`src/rtl/uart_tx_serial_if.sv`:
```
// uart_tx_serial_if: byte handshake between the transmit FIFO and the UART transmitter
interface uart_tx_serial_if;
    logic       order;
    logic [7:0] data;
    logic       sendable;
    modport master(output order, output data, input sendable);
    modport slave(input order, input data, output sendable);
endinterface

```
`src/rtl/uart_tx_serial.sv`:
```
// uart_tx_serial: 8N1 UART transmitter with a one-byte holding register for gapless frames
`ifndef DEFAULT_BAUD
`define DEFAULT_BAUD 16
`endif
module uart_tx_serial #(
    parameter int BAUD = `DEFAULT_BAUD
) (
    input  logic            clk,
    input  logic            rstn,
    uart_tx_serial_if.slave bus,
    output logic            txd
);
    localparam int CW = $clog2(BAUD);
    typedef enum logic [1:0] {IDLE, START, DATA, STOP} state_t;
    state_t        state, state_n;
    logic [CW-1:0] cnt, cnt_n;
    logic [2:0]    bit_idx, bit_idx_n;
    logic [7:0]    shift, shift_n, hold, hold_n;
    logic          hold_v, hold_v_n, txd_n;
    logic          accept, avail, bit_end, load;
    assign accept       = bus.order & ~hold_v;
    assign avail        = hold_v | accept;
    assign bit_end      = cnt == CW'(BAUD - 1);
    assign bus.sendable = ~hold_v;
    always_comb begin
        state_n   = state;
        cnt_n     = bit_end ? '0 : cnt + 1'b1;
        bit_idx_n = bit_idx;
        shift_n   = shift;
        load      = 1'b0;
        case (state)
            IDLE: begin
                cnt_n = '0;
                if (avail) begin
                    state_n = START;
                    load    = 1'b1;
                end
            end
            START: if (bit_end) begin
                state_n   = DATA;
                bit_idx_n = '0;
            end
            DATA: if (bit_end) begin
                shift_n   = shift >> 1;
                bit_idx_n = bit_idx + 1'b1;
                if (bit_idx == 3'd7) state_n = STOP;
            end
            STOP: if (bit_end) begin
                state_n = avail ? START : IDLE;
                load    = avail;
            end
            default: state_n = IDLE;
        endcase
        // a load drains hold if it is full, otherwise the accepted byte bypasses it
        if (load) shift_n = hold_v ? hold : bus.data;
        hold_v_n = avail & ~load;
        hold_n   = (accept & ~load) ? bus.data : hold;
        txd_n    = (state_n == START) ? 1'b0 : (state_n == DATA) ? shift_n[0] : 1'b1;
    end
    always_ff @(posedge clk) begin
        if (!rstn) begin
            state   <= IDLE;
            cnt     <= '0;
            bit_idx <= '0;
            shift   <= '0;
            hold    <= '0;
            hold_v  <= 1'b0;
            txd     <= 1'b1;
        end else begin
            state   <= state_n;
            cnt     <= cnt_n;
            bit_idx <= bit_idx_n;
            shift   <= shift_n;
            hold    <= hold_n;
            hold_v  <= hold_v_n;
            txd     <= txd_n;
        end
    end
endmodule

```
`src/flat_wrapper.sv`:
```
// flat-port wrapper written by rule: the top's interface ports become plain ports
module uart_tx_serial_flat 
#(
    parameter int BAUD = `DEFAULT_BAUD
)
  (clk, rstn, txd, bus_order, bus_data, bus_sendable);
  uart_tx_serial_if bus_i ();
  input  logic clk;
  input  logic rstn;
  output logic txd;
  input wire logic [$bits(bus_i.order)-1:0] bus_order;
  input wire logic [$bits(bus_i.data)-1:0] bus_data;
  output wire logic [$bits(bus_i.sendable)-1:0] bus_sendable;
  assign bus_i.order = bus_order;
  assign bus_i.data = bus_data;
  assign bus_sendable = bus_i.sendable;
  uart_tx_serial #(.BAUD(BAUD)) u_core (.clk(clk), .rstn(rstn), .bus(bus_i), .txd(txd));
endmodule
```
`config.mk`:
```
export PLATFORM = asap7
export DESIGN_NAME = uart_tx_serial_flat
export DESIGN_NICKNAME = d
export VERILOG_FILES = /design/src/rtl/uart_tx_serial_if.sv /design/src/rtl/uart_tx_serial.sv /design/src/flat_wrapper.sv
export SDC_FILE = /design/constraint.sdc
export NUM_CORES = 1
export LEC_CHECK = 0
export BUFFER_PORTS_ARGS = -buffer_cell BUFx2_ASAP7_75t_R
export CELL_PAD_IN_SITES_DETAIL_PLACEMENT = 2
export CELL_PAD_IN_SITES_GLOBAL_PLACEMENT = 2
export CORE_MARGIN = 2
export CORE_UTILIZATION = 39
export CORNER = TC
export DETAILED_ROUTE_END_ITERATION = 8
export MAX_ROUTING_LAYER = M5
export PLACE_DENSITY_LB_ADDON = 0.1
export SETUP_SLACK_MARGIN = 20.0
export SYNTH_ARGS = -nofsm -noshare
export SYNTH_HDL_FRONTEND = slang
export SYNTH_SLANG_ARGS = --single-unit
```
`constraint.sdc`:
```
# times in ps, capacitances in fF
create_clock -name clk -period 350 [get_ports clk]
set_input_delay 70 -clock clk [delete_from_list [all_inputs] [get_ports clk]]
set_output_delay 70 -clock clk [all_outputs]
set_load 0.5 [all_outputs]
```
== Yosys cells after proc, flatten, opt, wreduce, memory -nomap -nowiden ==
Index checks and enable logic that the tools add are counted.
Storage, ports and cells
  flip-flop bits (word level): 27
  bits in latches: 0
  memory bits (writable): 0
  bits in read-only memories: 0
  input bits: 11
  logic and storage cells: 52
  memories kept: 0
Operators by class
  $add $sub $neg: 2
  multiply operators: 0
  div/mod/pow operators: 0
  order comparisons: 0
  eq/ne operators: 9
  shift operators: 0
  multiplexer cells: 19
  bitwise gates (word level): 7
  reductions and logical operators: 7
Operator list (number)
  $mux 8: 4
  $mux 2: 5
  $pmux 2 s4: 1
  $eq 2x2->1 const B: 3
  $mux 3: 2
  $pmux 3 s2: 1
  $reduce_bool 2->1: 3
  $mux 1: 5
  $add 4x1->4 const B: 1
  $eq 2x1->1 const B: 2
  $eq 4x4->1 const B: 1
  $ne 2x1->1 const B: 2
  $add 3x1->3 const B: 1
  $and 1x1->1: 3
  $eq 3x3->1 const B: 1
  $not 1->1: 3
  $reduce_and 3->1: 1
  $reduce_or 3->1: 1
  $logic_not 2->1: 1
  $pmux 1 s2: 1
  $reduce_and 2->1: 1
  $or 1x1->1: 1

== Logic depth before layout (Yosys ltp) ==
Gate-level depths: netlist of the first run.
  depth after elaboration: 9
  gate-level depth with buffers: 8

== Worst setup path before layout of the first run ==
Ideal clock, no wire load.
  path type: register to register
  start: reg u_core.state[1]
  end: reg u_core.hold[7]
  library setup time: 20.1 ps
  arrival: 270.6 ps
  required time: 329.9 ps
  slack: 59.3 ps
  cell stages (with the launch flop): 9
  path buffers: 3
  cells stage by stage: DFFHQNx1 -> BUFx4f -> XOR2x2 -> AOI221x1 -> OR3x1 -> BUFx6f -> BUFx4f -> NAND2x1 -> OA211x2
Between the ends
  word-level cells in the longest chain between the ends: 4
  elaborated cells between the ends (all ways): 5
  classes of those cells: eq/ne (1); mux (1); bitwise (2); reduce/logical (1)
Ends and longest elaborated chain
  from (decl): line uart_tx_serial.sv:15  | state_t state, state_n;
  from (signal assigned): line uart_tx_serial.sv:70  | state <= state_n;
  $eq 2x2->1 or $logic_not 2->1 (tied branches): line uart_tx_serial.sv:31  | case (state)
  $pmux 1 s2 *: line uart_tx_serial.sv:31
  $not 1->1 *: line uart_tx_serial.sv:57  | hold_n = (accept & ~load) ? bus.data : hold;
  $and 1x1->1 *: line uart_tx_serial.sv:57
  to (signal assigned): line uart_tx_serial.sv:74  | hold <= hold_n;
  to (decl): line uart_tx_serial.sv:18  | logic [7:0] shift, shift_n, hold, hold_n;
Mark *: on every way between the ends. The rest lies on a longest branch, timed or not.
A chain may end at the register's enable or synchronous reset.

== Worst setup path in the final report of the first run ==
  start: reg u_core.cnt[0]
  end: reg u_core.bit_idx[1]
Between the ends
  word-level cells in the longest chain between the ends: 3
  elaborated cells between the ends (all ways): 4
  classes of those cells: eq/ne (3); reduce/logical (1)
Ends and longest elaborated chain
  from (decl): line uart_tx_serial.sv:16  | logic [CW-1:0] cnt, cnt_n;
  from (signal assigned): line uart_tx_serial.sv:71  | cnt <= cnt_n;
  $eq 4x4->1 *: line uart_tx_serial.sv:23  | assign bit_end = cnt == CW'(BAUD - 1);
  $ne 2x1->1 (no source line)
  $reduce_and 3->1 (no source line) *
  to (signal assigned): line uart_tx_serial.sv:72  | bit_idx <= bit_idx_n;
  to (decl): line uart_tx_serial.sv:17  | logic [2:0] bit_idx, bit_idx_n;
Marks and branches as above.

==> qor.tcl, run 1 <==
set qor(run_status) {finished clean}
set qor(timing.setup.critical_path_class) {register to register}
set qor(total_power_uw) 185
set qor(drt_pre_antenna_iters) 4
set qor(vias) 1405
set qor(buffers_added_on_ports) 12
set qor(fill_cells) 319
set qor(internal_power_uw) 133
set qor(vias_in_the_first_global_route) 1420
set qor(final_nets) 175
set qor(synth_sequential_area_ratio) 0.394
set qor(num_antenna_cells) 0
set qor(grt_first_pass_wirelength_um) 684
set qor(setup_fix_bufs_post_cts) 0
set qor(yosys.area.top_type_share) 0.394
set qor(drt_iter0_drc) 41
set qor(worstSkewPairLatency_ps) 52
set qor(post-route-period-util) 0.871
set qor(syn_inst) 151
set qor(dieWidth_um) 11.2
set qor(finalClockSkew_ps) 5.07
set qor(floorplan.core_area_um2) 47.7
set qor(ff2ff_setup_slack_ps) 45
set qor(syn_area_um2) 20.0
set qor(timing_hold_violations_final) 0
set qor(timing.rr.end) {u_core.bit_idx[1]}
set qor(tritoncts_clock_tree) {done}
set qor(timing.final.setup_violations) 0
set qor(rsz0062_at_grt) {false}
set qor(postSynthRegisterBits) 27
set qor(globalRoute.totalOverflow) 0
set qor(sw_frac_of_total) 0.282
set qor(htreeDepth) 1
set qor(clock_power_share) 0.212
set qor(drt-total-wl_um) 408
set qor(drc_errors) 0
set qor(cts.sinks) 27
set qor(highest_net_fanout_along_the_worst_path) 11
set qor(maxCapViolCount) 0
set qor(synthDominantAreaCellType) {DFFHQNx1}
set qor(post_layout_nonfiller_instances) 213
set qor(avgSynthCellArea_um2) 0.132
set qor(synth.distinct_cells) 28
set qor(maximum_number_of_pins_on_one_net_before_global_route_repair) 25
set qor(setup-tns-final_ps) 0
set qor(cts_max_path_buffers) 2
set qor(drt-wirelength-per-cell_um) 1.92
set qor(ys_top_cells_by_area) {DFFHQNx1 (39%), OA211x2 (11%), NAND2x1 (8.8%)}
set qor(comb_power_share) 0.216
set qor(cts-root-buf) {BUFx2}
set qor(yosys_warnings) 1
set qor(irDropWorstVdd_mv) 1.70
set qor(cts_inserted_buffers) 3
set qor(timing.critical_path.required_ps) 397
set qor(layout-drive-gt1-share) 0.374
set qor(grt_usage) 0.0553
set qor(fp.dieArea_um2) 125
set qor(seq_power_share) 0.572
set qor(final_period_minus_worst_setup_slack_ps) 305
set qor(die_h_um) 11.2
set qor(hold_path_class) {input pin to register}
set qor(setup.worst_path.start_class) {register}
set qor(initial_utilization) 0.419
set qor(io_pins) 13
set qor(switchingPower_uw) 52.3
set qor(synth_async_sr_flop_share) 0
set qor(timing.slew.headroom) 0.728
set qor(worst-endpoint-arrival_ps) 351
set qor(top_reg_cell_synth) {DFFHQNx1}
set qor(max_freq_ghz) 3.28
set qor(worst_pin_slew_ps) 87.0
set qor(timing.hold.worst_path_depth) 2
set qor(antenna_violating_nets_post_route) 0
set qor(clkTransAtPathRegs_ps) 46
set qor(worst_setup_path_end_kind) {register}
set qor(hold_path_end) {u_core.hold[2]}
set qor(worstRegToRegCells) 5
set qor(leakagePower_nw) 18.0
set qor(crit-reg2reg-launch) {u_core.cnt[0]}
set qor(p_per_area_nw_per_um2) 8380
set qor(syn2layout_area_growth_pct) 10.6
set qor(routability_congestion_estimate_from_global_placement) 0.577
set qor(mappedNetlistNets) 162
set qor(placed_cells_incl_taps) 209
set qor(placementRows) 25
set qor(hp_start) {bus_data[2]}
set qor(final-max-slew-violation-count) 0
set qor(dp_hpwl_um) 309
set qor(detail_route.vias_per_cell) 6.60
==> cells by family (layout without fill, tap and decap cells) <==
logic type / after synthesis / count (layout) / synth area share
AND/OR/NAND/NOR: 53 / 53 / 0.247
AO/OA/AOI/OAI: 45 / 45 / 0.260
flip-flops: 27 / 27 / 0.394
buffers and inverters: 24 / 36 / 0.0832
XOR/XNOR: 2 / 2 / 0.0160
==> cell type report <==
cell class / instances / area, µm² / share of cell area
inverters: 14 / 0.612 / 0.0277
clock buffers: 4 / 0.292 / 0.0132
flip-flops and latches: 27 / 7.87 / 0.356
well taps: 50 / 1.46 / 0.0660
multi-input cells: 100 / 10.5 / 0.474
repair buffers: 18 / 1.40 / 0.0633
==> per-stage QoR <==
stage	setup WS [ps]	hold WS, ps	utilization	cell area, µm²
6_report	45.2	43.5	0.463	22.1
5_1_grt	33.2	40.5	0.463	22.1
4_1_cts	33.6	42.4	0.463	22.1
3_5_place_dp	40.9	67.3	0.456	21.8
3_3_place_gp	47.1	64.7	0.456	21.8
2_1_floorplan	59.3	63.0	-	20.0
==> placed cells by master, fill, tap and decap left out, types with 4 or more instances in the layout <==
master | netlist | final
DFFHQNx1 | 27 | 27
OA21x2 | 8 | 8
NAND2x1 | 20 | 20
OR3x1 | 7 | 6
BUFx2 | 4 | 16
NOR2x1 | 4 | 4
AO21x1 | 6 | 6
BUFx3 | 1 | 6
AOI21x1 | 4 | 4
OA211x2 | 18 | 18
INVx1 | 14 | 14
AND3x1 | 7 | 7
AND2x2 | 4 | 4
==> critical path, stage by stage (launching register included) <==
cell	delay (ps)
DFFHQNx1	77
OR4x1	69
OR3x1	68
OA211x2	50
NOR2x1	10
OA21x2	23
==> per-layer routing <==
layer / GRT usage / vias up / wire length, µm / part of all wire
M5: 0.0170 / 0 / 16 / 0.039
M2: 0.0886 / 796 / 169 / 0.41
M6: - / 0 / 0 / 0
M7: - / - / 0 / 0
M1: - / 561 / - / -
M4: 0.0182 / 12 / 29 / 0.071
M3: 0.0831 / 36 / 193 / 0.47
==> worst max path at each step <==
| stage | cells after the start | startpoint | end | slack (ps) |
|---|---|---|---|---|
| after floorplan | 8 | u_core.state[1] | u_core.hold[7] | 59 |
| after global placement | 4 | u_core.cnt[0] | u_core.hold[0] | 47 |
| after detailed placement | 4 | u_core.cnt[0] | u_core.hold[3] | 41 |
| after CTS | 4 | u_core.cnt[0] | u_core.hold[7] | 34 |
| after global routing | 5 | u_core.cnt[0] | u_core.bit_idx[1] | 33 |
| final | 5 | u_core.cnt[0] | u_core.bit_idx[1] | 45 |
==> registers in the layout (all words and copies together) (netlist names) <==
name,flops
u_core.bit_idx,3
u_core.hold,8
u_core.cnt,4
u_core.txd,1
u_core.hold_v,1
u_core.shift,8
u_core.state,2
==> synth_stat cells (4+ instances only) <==
cell type	n
AND2x2	4
AND3x1	7
AO21x1	6
AOI21x1	4
BUFx2	4
DFFHQNx1	27
INVx1	14
NAND2x1	20
NOR2x1	4
OA211x2	18
OA21x2	8
OR3x1	7
==> power groups by stage <==
stage	clock network [mW]	registers, mW	logic (mW)
2_1_floorplan	0	0.109	0.0352
3_3_place_gp	0	0.110	0.0394
3_5_place_dp	0	0.110	0.0401
4_1_cts	0.0399	0.106	0.0404
5_1_grt	0.0418	0.106	0.0425
6_report	0.0392	0.106	0.0400
==> timing repair <==
action / in CTS / in global routing
endpoints found under the setup margin: 0 / 1
hold buffers: 0 / 0
resized for setup: 0 / 1
(Power assumes the default switching activity.)
==> run 2, diff against run 1 <==
--- a/config.mk
+++ b/config.mk
@@ -9,8 +9,10 @@
 export CELL_PAD_IN_SITES_DETAIL_PLACEMENT = 2
 export CELL_PAD_IN_SITES_GLOBAL_PLACEMENT = 2
 export CORE_MARGIN = 2
-export CORE_UTILIZATION = 39
+export CORE_UTILIZATION = 41
 export CORNER = TC
+export CTS_BUF_LIST = BUFx4_ASAP7_75t_R BUFx8_ASAP7_75t_R
+export CTS_CLUSTER_SIZE = 28
 export DETAILED_ROUTE_END_ITERATION = 8
 export MAX_ROUTING_LAYER = M5
 export PLACE_DENSITY_LB_ADDON = 0.1
==> qor.tcl, run 2 (synthesized netlist as in run 1, its figures left out) <==
set qor(fp.dieArea_um2) 121 ;# was 125 µm²
set qor(clkTransAtPathRegs_ps) 28 ;# was 46 ps
set qor(p_per_area_nw_per_um2) 8770 ;# was 8380 nW/µm²
set qor(htreeDepth) 1 ;# unchanged
set qor(cp_depth) 5 ;# unchanged
set qor(final-max-slew-violation-count) 0 ;# unchanged
set qor(drt_iter0_drc) 60 ;# was 41
set qor(hold_path_class) {input pin to register} ;# unchanged
set qor(ordered_cell_list_for_the_critical_path) {NAND2x1, AOI221x1, OR3x2, NAND2x1, OA211x2} ;# was OR4x1, OR3x1, OA211x2, NOR2x1, OA21x2
set qor(globalRoute.totalOverflow) 0 ;# unchanged
set qor(worstSkewPairLatency_ps) 55 ;# was 52 ps
set qor(cts-root-buf) {BUFx4} ;# was BUFx2
set qor(num_antenna_cells) 0 ;# unchanged
set qor(timing.setup.critical_path_class) {register to register} ;# unchanged
set qor(cts_max_path_buffers) 2 ;# unchanged
set qor(timing.slew.headroom) 0.719 ;# was 0.728
set qor(worst_setup_path_end_kind) {register} ;# unchanged
set qor(sw_frac_of_total) 0.268 ;# was 0.282
set qor(crit-reg2reg-launch) {u_core.state[1]} ;# was u_core.cnt[0]
set qor(syn2layout_area_growth_pct) 10.7 ;# was 10.6%
set qor(cpPeakStageDelay_ps) 89 ;# was 77 ps
set qor(timing.rr.end) {u_core.hold[7]} ;# was u_core.bit_idx[1]
set qor(die_h_um) 11.0 ;# was 11.2 µm
set qor(maxCapViolCount) 0 ;# unchanged
set qor(total_power_uw) 194 ;# was 185 µW
set qor(detail_route.vias_per_cell) 6.29 ;# was 6.60
set qor(leakagePower_nw) 18.0 ;# about the same
set qor(rsz0062_at_grt) {false} ;# unchanged
set qor(initial_utilization) 0.428 ;# was 0.419
set qor(worst_pin_slew_ps) 89.9 ;# was 87.0 ps
set qor(postCtsResizedCells) 0 ;# unchanged
set qor(mostFrequentLayoutCells) {DFFHQNx1 (27), NAND2x1 (20), OA211x2 (18)} ;# unchanged
set qor(comb_power_share) 0.203 ;# was 0.216
set qor(layout-drive-gt1-share) 0.370 ;# was 0.374
set qor(critical-path-top-cell-by-count) {NAND2x1}
set qor(floorplan.core_area_um2) 46.7 ;# was 47.7 µm²
set qor(dieWidth_um) 11.0 ;# was 11.2 µm
set qor(maximum_number_of_pins_on_one_net_before_global_route_repair) 25 ;# unchanged
set qor(cpLargestDelayFamily) {simple AND/OR/NAND/NOR gates} ;# unchanged
set qor(final_common_cell) {DFFHQNx1} ;# unchanged
set qor(multiInputGateArea_um2) 10.5 ;# unchanged
set qor(antenna_violating_nets_post_route) 0 ;# unchanged
set qor(timing_hold_violations_final) 0 ;# unchanged
set qor(setup_fix_bufs_post_cts) 0 ;# unchanged
set qor(worst-endpoint-arrival_ps) 347 ;# was 351 ps
set qor(drc_errors) 0 ;# unchanged
set qor(dp_hpwl_um) 292 ;# was 309 µm
set qor(cts_inserted_buffers) 3 ;# unchanged
set qor(finalClockSkew_ps) 3.21 ;# was 5.07 ps
set qor(irDropWorstVdd_mv) 1.88 ;# was 1.70 mV
set qor(timing.final.setup_violations) 0 ;# unchanged
set qor(drt-total-wl_um) 380 ;# was 408 µm
set qor(vias) 1333 ;# was 1405
set qor(final_nets) 174 ;# was 175
set qor(routability_congestion_estimate_from_global_placement) 0.555 ;# was 0.577
set qor(cts-hold-fix-buffers) 0 ;# unchanged
set qor(drt-wirelength-per-cell_um) 1.79 ;# was 1.92 µm
set qor(drt_pre_antenna_iters) 3 ;# was 4
set qor(setup.worst_path.start) {u_core.state[1]} ;# was u_core.cnt[0]
set qor(sequential_cell_area_um2) 7.87 ;# unchanged
set qor(run_status) {finished clean} ;# unchanged
set qor(grt_first_pass_wirelength_um) 650 ;# was 684 µm
set qor(ff2ff_setup_slack_ps) 47 ;# was 45 ps
set qor(internal_power_uw) 142 ;# was 133 µW
set qor(io_pins) 13 ;# unchanged
set qor(cp_slowest_cell) {DFFHQNx1} ;# unchanged
set qor(fill_cells) 300 ;# was 319
set qor(max_freq_ghz) 3.30 ;# was 3.28 GHz
set qor(buffers_added_on_ports) 12 ;# unchanged
set qor(clock_power_share) 0.248 ;# was 0.212
set qor(worst-path-buf-inv) 0 ;# unchanged
set qor(seq_power_share) 0.550 ;# was 0.572
set qor(tritoncts_clock_tree) {done} ;# unchanged
set qor(worstRegToRegCells) 5 ;# unchanged
set qor(post-route-period-util) 0.866 ;# was 0.871
set qor(hp_start) {bus_data[1]} ;# was bus_data[2]
set qor(placementRows) 25 ;# unchanged
set qor(setup.worst_path.start_class) {register} ;# unchanged
set qor(vias_in_the_first_global_route) 1423 ;# was 1420
set qor(timing.critical_path.required_ps) 394 ;# was 397 ps
set qor(cts.sinks) 27 ;# unchanged
set qor(critical_path.endpoint) {u_core.hold[7]} ;# was u_core.bit_idx[1]
set qor(final_period_minus_worst_setup_slack_ps) 303 ;# was 305 ps
set qor(switchingPower_uw) 52.0 ;# was 52.3 µW
set qor(grt_usage) 0.0524 ;# was 0.0553
set qor(highest_net_fanout_along_the_worst_path) 16 ;# was 11
set qor(setup-tns-final_ps) 0 ;# unchanged
set qor(layout_top_registers) {u_core.hold x8, u_core.shift x8, u_core.cnt x4} ;# unchanged
-- run 2: changes by cell type in the layout (fill, tap and decap cells not counted), sizes merged --
cell / delta
BUF: -1
-- run 2: routing by layer --
layer  global-route usage  wire [µm]  vias up
M1                      -          -      559
M2                 0.0870        162      735
M3                 0.0764        178       29
M4                 0.0184         26       10
M5                 0.0145         13        0
M6                      -          0        0
M7                      -          0        -
-- run 2: worst min-delay path by stage --
stage,end,slack (ps),cells past startpoint
after CTS,u_core.hold[2],45,2
after global placement,u_core.shift[5],65,2
final,u_core.hold[1],45,2
after global routing,u_core.hold[1],43,2
after floorplan,u_core.shift[5],63,2
after detailed placement,u_core.shift[5],68,2
-- run 2: power by group through the flow --
stage | Clock [mW] | Sequential (mW) | Combinational, mW
2_1_floorplan | 0 | 0.109 | 0.0352
3_3_place_gp | 0 | 0.110 | 0.0389
3_5_place_dp | 0 | 0.111 | 0.0396
4_1_cts | 0.0487 | 0.107 | 0.0397
5_1_grt | 0.0509 | 0.107 | 0.0417
6_report | 0.0481 | 0.107 | 0.0394
-- run 2: metrics by stage --
| stage | hold WS [ps] | setup WS (ps) | utilization | std cells | cell area (µm²) |
|---|---|---|---|---|---|
| after floorplan | 63.0 | 59.3 | - | 151 | 20.0 |
| after global placement | 65.3 | 38.9 | 0.465 | 208 | 21.7 |
| after detailed placement | 67.5 | 27.7 | 0.465 | 208 | 21.7 |
| after CTS | 44.5 | 26.3 | 0.474 | 212 | 22.1 |
| after global routing | 43.2 | 39.0 | 0.474 | 212 | 22.1 |
| final | 45.0 | 46.8 | 0.474 | 212 | 22.1 |
-- run 2: worst register-to-register path, delay by kind of cell, from the launching register on --
| family | cells | stage delay [ps] |
|---|---|---|
| compound gates | 2 | 63 |
| simple gates | 3 | 141 |
| flops | 1 | 89 |
-- run 2: final cells by class --
type | count | area share
inverters | 14 | 0.0277
repair buffers | 17 | 0.0593
clock buffers | 4 | 0.0184
multi-input cells | 100 | 0.473
flip-flops and latches | 27 | 0.356
well taps | 50 | 0.0659
==> run 3, diff against run 2 <==
--- a/config.mk
+++ b/config.mk
@@ -9,7 +9,7 @@
 export CELL_PAD_IN_SITES_DETAIL_PLACEMENT = 2
 export CELL_PAD_IN_SITES_GLOBAL_PLACEMENT = 2
 export CORE_MARGIN = 2
-export CORE_UTILIZATION = 41
+export CORE_UTILIZATION = 44
 export CORNER = TC
 export CTS_BUF_LIST = BUFx4_ASAP7_75t_R BUFx8_ASAP7_75t_R
 export CTS_CLUSTER_SIZE = 28
==> constraint.sdc (replaced) <==
# times in ps, capacitances in fF
create_clock -name clk -period 390 [get_ports clk]
set_input_delay 78 -clock clk [delete_from_list [all_inputs] [get_ports clk]]
set_output_delay 78 -clock clk [all_outputs]
set_load 0.5 [all_outputs]
==> qor.tcl, run 3 (synthesized netlist as in run 1, its figures left out) <==
set qor(layout-drive-gt1-share) 0.356 ;# was 0.370
set qor(grt_usage) 0.0558 ;# was 0.0524
set qor(num_antenna_cells) 0 ;# unchanged
set qor(worst-endpoint-arrival_ps) 388 ;# was 347 ps
set qor(worst_pin_slew_ps) 134 ;# was 89.9 ps
set qor(layout_top_registers) {u_core.hold x8, u_core.shift x8, u_core.cnt x4} ;# unchanged
set qor(seq_power_share) 0.548 ;# was 0.550
set qor(cpPeakStageDelay_ps) 73 ;# was 89 ps
set qor(routability_congestion_estimate_from_global_placement) 0.568 ;# was 0.555
set qor(cp_slowest_cell) {DFFHQNx1} ;# unchanged
set qor(final_period_minus_worst_setup_slack_ps) 331 ;# was 303 ps
set qor(switchingPower_uw) 46.9 ;# was 52.0 µW
set qor(antenna_violating_nets_post_route) 0 ;# unchanged
set qor(timing_hold_violations_final) 0 ;# unchanged
set qor(comb_power_share) 0.201 ;# was 0.203
set qor(placed_cells_incl_taps) 204 ;# was 208
set qor(sw_frac_of_total) 0.269 ;# was 0.268
set qor(worstRegToRegCells) 5 ;# unchanged
set qor(ordered_cell_list_for_the_critical_path) {OR4x1, AO221x1, OA211x2, OR5x1, AND4x2} ;# was NAND2x1, AOI221x1, OR3x2, NAND2x1, OA211x2
set qor(drt-wirelength-per-cell_um) 1.86 ;# was 1.79 µm
set qor(cts-root-buf) {BUFx4} ;# unchanged
set qor(rsz0062_at_grt) {false} ;# unchanged
set qor(syn2layout_area_growth_pct) 9.48 ;# was 10.7%
set qor(io_pins) 13 ;# unchanged
set qor(setup_fix_bufs_post_cts) 0 ;# unchanged
set qor(dp_hpwl_um) 290 ;# was 292 µm
set qor(detail_route.vias_per_cell) 6.56 ;# was 6.29
set qor(initial_utilization) 0.464 ;# was 0.428
set qor(globalRoute.totalOverflow) 0 ;# unchanged
set qor(clkTransAtPathRegs_ps) 29 ;# was 28 ps
set qor(highest_net_fanout_along_the_worst_path) 10 ;# was 16
set qor(cts-hold-fix-buffers) 0 ;# unchanged
set qor(internal_power_uw) 127 ;# was 142 µW
set qor(maximum_number_of_pins_on_one_net_before_global_route_repair) 25 ;# unchanged
set qor(cts_max_path_buffers) 2 ;# unchanged
set qor(maxCapViolCount) 0 ;# unchanged
set qor(ff2ff_setup_slack_ps) 59 ;# was 47 ps
set qor(timing.critical_path.required_ps) 447 ;# was 394 ps
set qor(cts.sinks) 27 ;# unchanged
set qor(cts_inserted_buffers) 3 ;# unchanged
set qor(irDropWorstVdd_mv) 1.70 ;# was 1.88 mV
set qor(buffers_added_on_ports) 12 ;# unchanged
set qor(leakagePower_nw) 17.7 ;# was 18.0 nW
set qor(tritoncts_clock_tree) {done} ;# unchanged
set qor(p_per_area_nw_per_um2) 7950 ;# was 8770 nW/µm²
set qor(timing.slew.headroom) 0.582 ;# was 0.719
set qor(total_power_uw) 174 ;# was 194 µW
set qor(postCtsResizedCells) 0 ;# unchanged
set qor(hold_path_class) {input pin to register} ;# unchanged
set qor(setup-tns-final_ps) 0 ;# unchanged
set qor(clock_power_share) 0.251 ;# was 0.248
set qor(drt-total-wl_um) 386 ;# was 380 µm
set qor(worstSkewPairLatency_ps) 55 ;# about the same
set qor(fin_worst_hold_slack_ps) 52.3 ;# was 45.0 ps
set qor(post-route-period-util) 0.849 ;# was 0.866
set qor(timing.hold.worst_path_depth) 2 ;# unchanged
set qor(vias) 1365 ;# was 1333
set qor(run_status) {finished clean} ;# unchanged
set qor(floorplan.core_area_um2) 43.0 ;# was 46.7 µm²
set qor(timing.setup.critical_path_class) {register to register} ;# unchanged
set qor(dieWidth_um) 10.7 ;# was 11.0 µm
set qor(placedInstanceArea_um2) 21.5 ;# was 21.7 µm²
set qor(drc_errors) 0 ;# unchanged
set qor(timing.final.setup_violations) 0 ;# unchanged
set qor(vias_in_the_first_global_route) 1407 ;# was 1423
set qor(fin_area_um2) 21.9 ;# was 22.1 µm²
set qor(worst_setup_path_end_kind) {register} ;# unchanged
set qor(setup.worst_path.start_class) {register} ;# unchanged
set qor(mostFrequentLayoutCells) {DFFHQNx1 (27), NAND2x1 (20), OA211x2 (18)} ;# unchanged
set qor(die_h_um) 10.7 ;# was 11.0 µm
set qor(post_layout_nonfiller_instances) 208 ;# was 212
set qor(drt_iter0_drc) 22 ;# was 60
set qor(finalClockSkew_ps) 2.97 ;# was 3.21 ps
set qor(fp.dieArea_um2) 115 ;# was 121 µm²
set qor(drt_pre_antenna_iters) 4 ;# was 3
set qor(htreeDepth) 1 ;# unchanged
set qor(final-max-slew-violation-count) 0 ;# unchanged
set qor(final_nets) 172 ;# was 174
set qor(grt_first_pass_wirelength_um) 636 ;# was 650 µm
set qor(final_common_cell) {DFFHQNx1} ;# unchanged
set qor(max_freq_ghz) 3.02 ;# was 3.30 GHz
set qor(placementRows) 24 ;# was 25
[run 3: final cells by class]
| type | instances | area [µm²] |
|---|---|---|
| Tap cell | 48 | 1.40 |
| Timing Repair Buffer | 15 | 1.14 |
| Inverter | 14 | 0.612 |
| Multi-Input combinational cell | 100 | 10.5 |
| Fill cell | 292 | 21.2 |
| Sequential cell | 27 | 7.87 |
| Clock buffer | 4 | 0.408 |
[run 3: routing by layer]
metal,wire length (µm),up-vias,track usage
M1,-,555,-
M4,31,11,0.0189
M5,10,0,0.0117
M2,157,754,0.0908
M7,0,-,-
M6,0,0,-
M3,186,45,0.0865
[run 3: through the flow]
step / worst slack [ps] / utilization
2_1_floorplan: 99.3 / -
3_3_place_gp: 65.3 / 0.499
3_5_place_dp: 63.1 / 0.499
4_1_cts: 59.0 / 0.508
5_1_grt: 49.8 / 0.508
6_report: 58.8 / 0.508
[run 3: path summary, 6_finish.rpt]
check	from	to
worst max-delay path	u_core.cnt[0]	u_core.txd
worst min-delay path	bus_order	u_core.hold_v
worst max register to register	u_core.cnt[0]	u_core.txd
worst min register to register	u_core.shift[5]	u_core.shift[5]
[run 3: power by group through the flow]
stage          logic (mW)  registers (mW)  clock network, mW
2_1_floorplan      0.0316          0.0978                  0
3_3_place_gp       0.0344          0.0988                  0
3_5_place_dp       0.0353          0.0990                  0
4_1_cts            0.0353          0.0955             0.0440
5_1_grt            0.0371          0.0958             0.0458
6_report           0.0349          0.0954             0.0436
[run 3: critical path: cells and delay by family, from the launching register on]
kind            cells  cell delay (ps)
flops               1               73
compound gates      2              123
simple gates        3              136
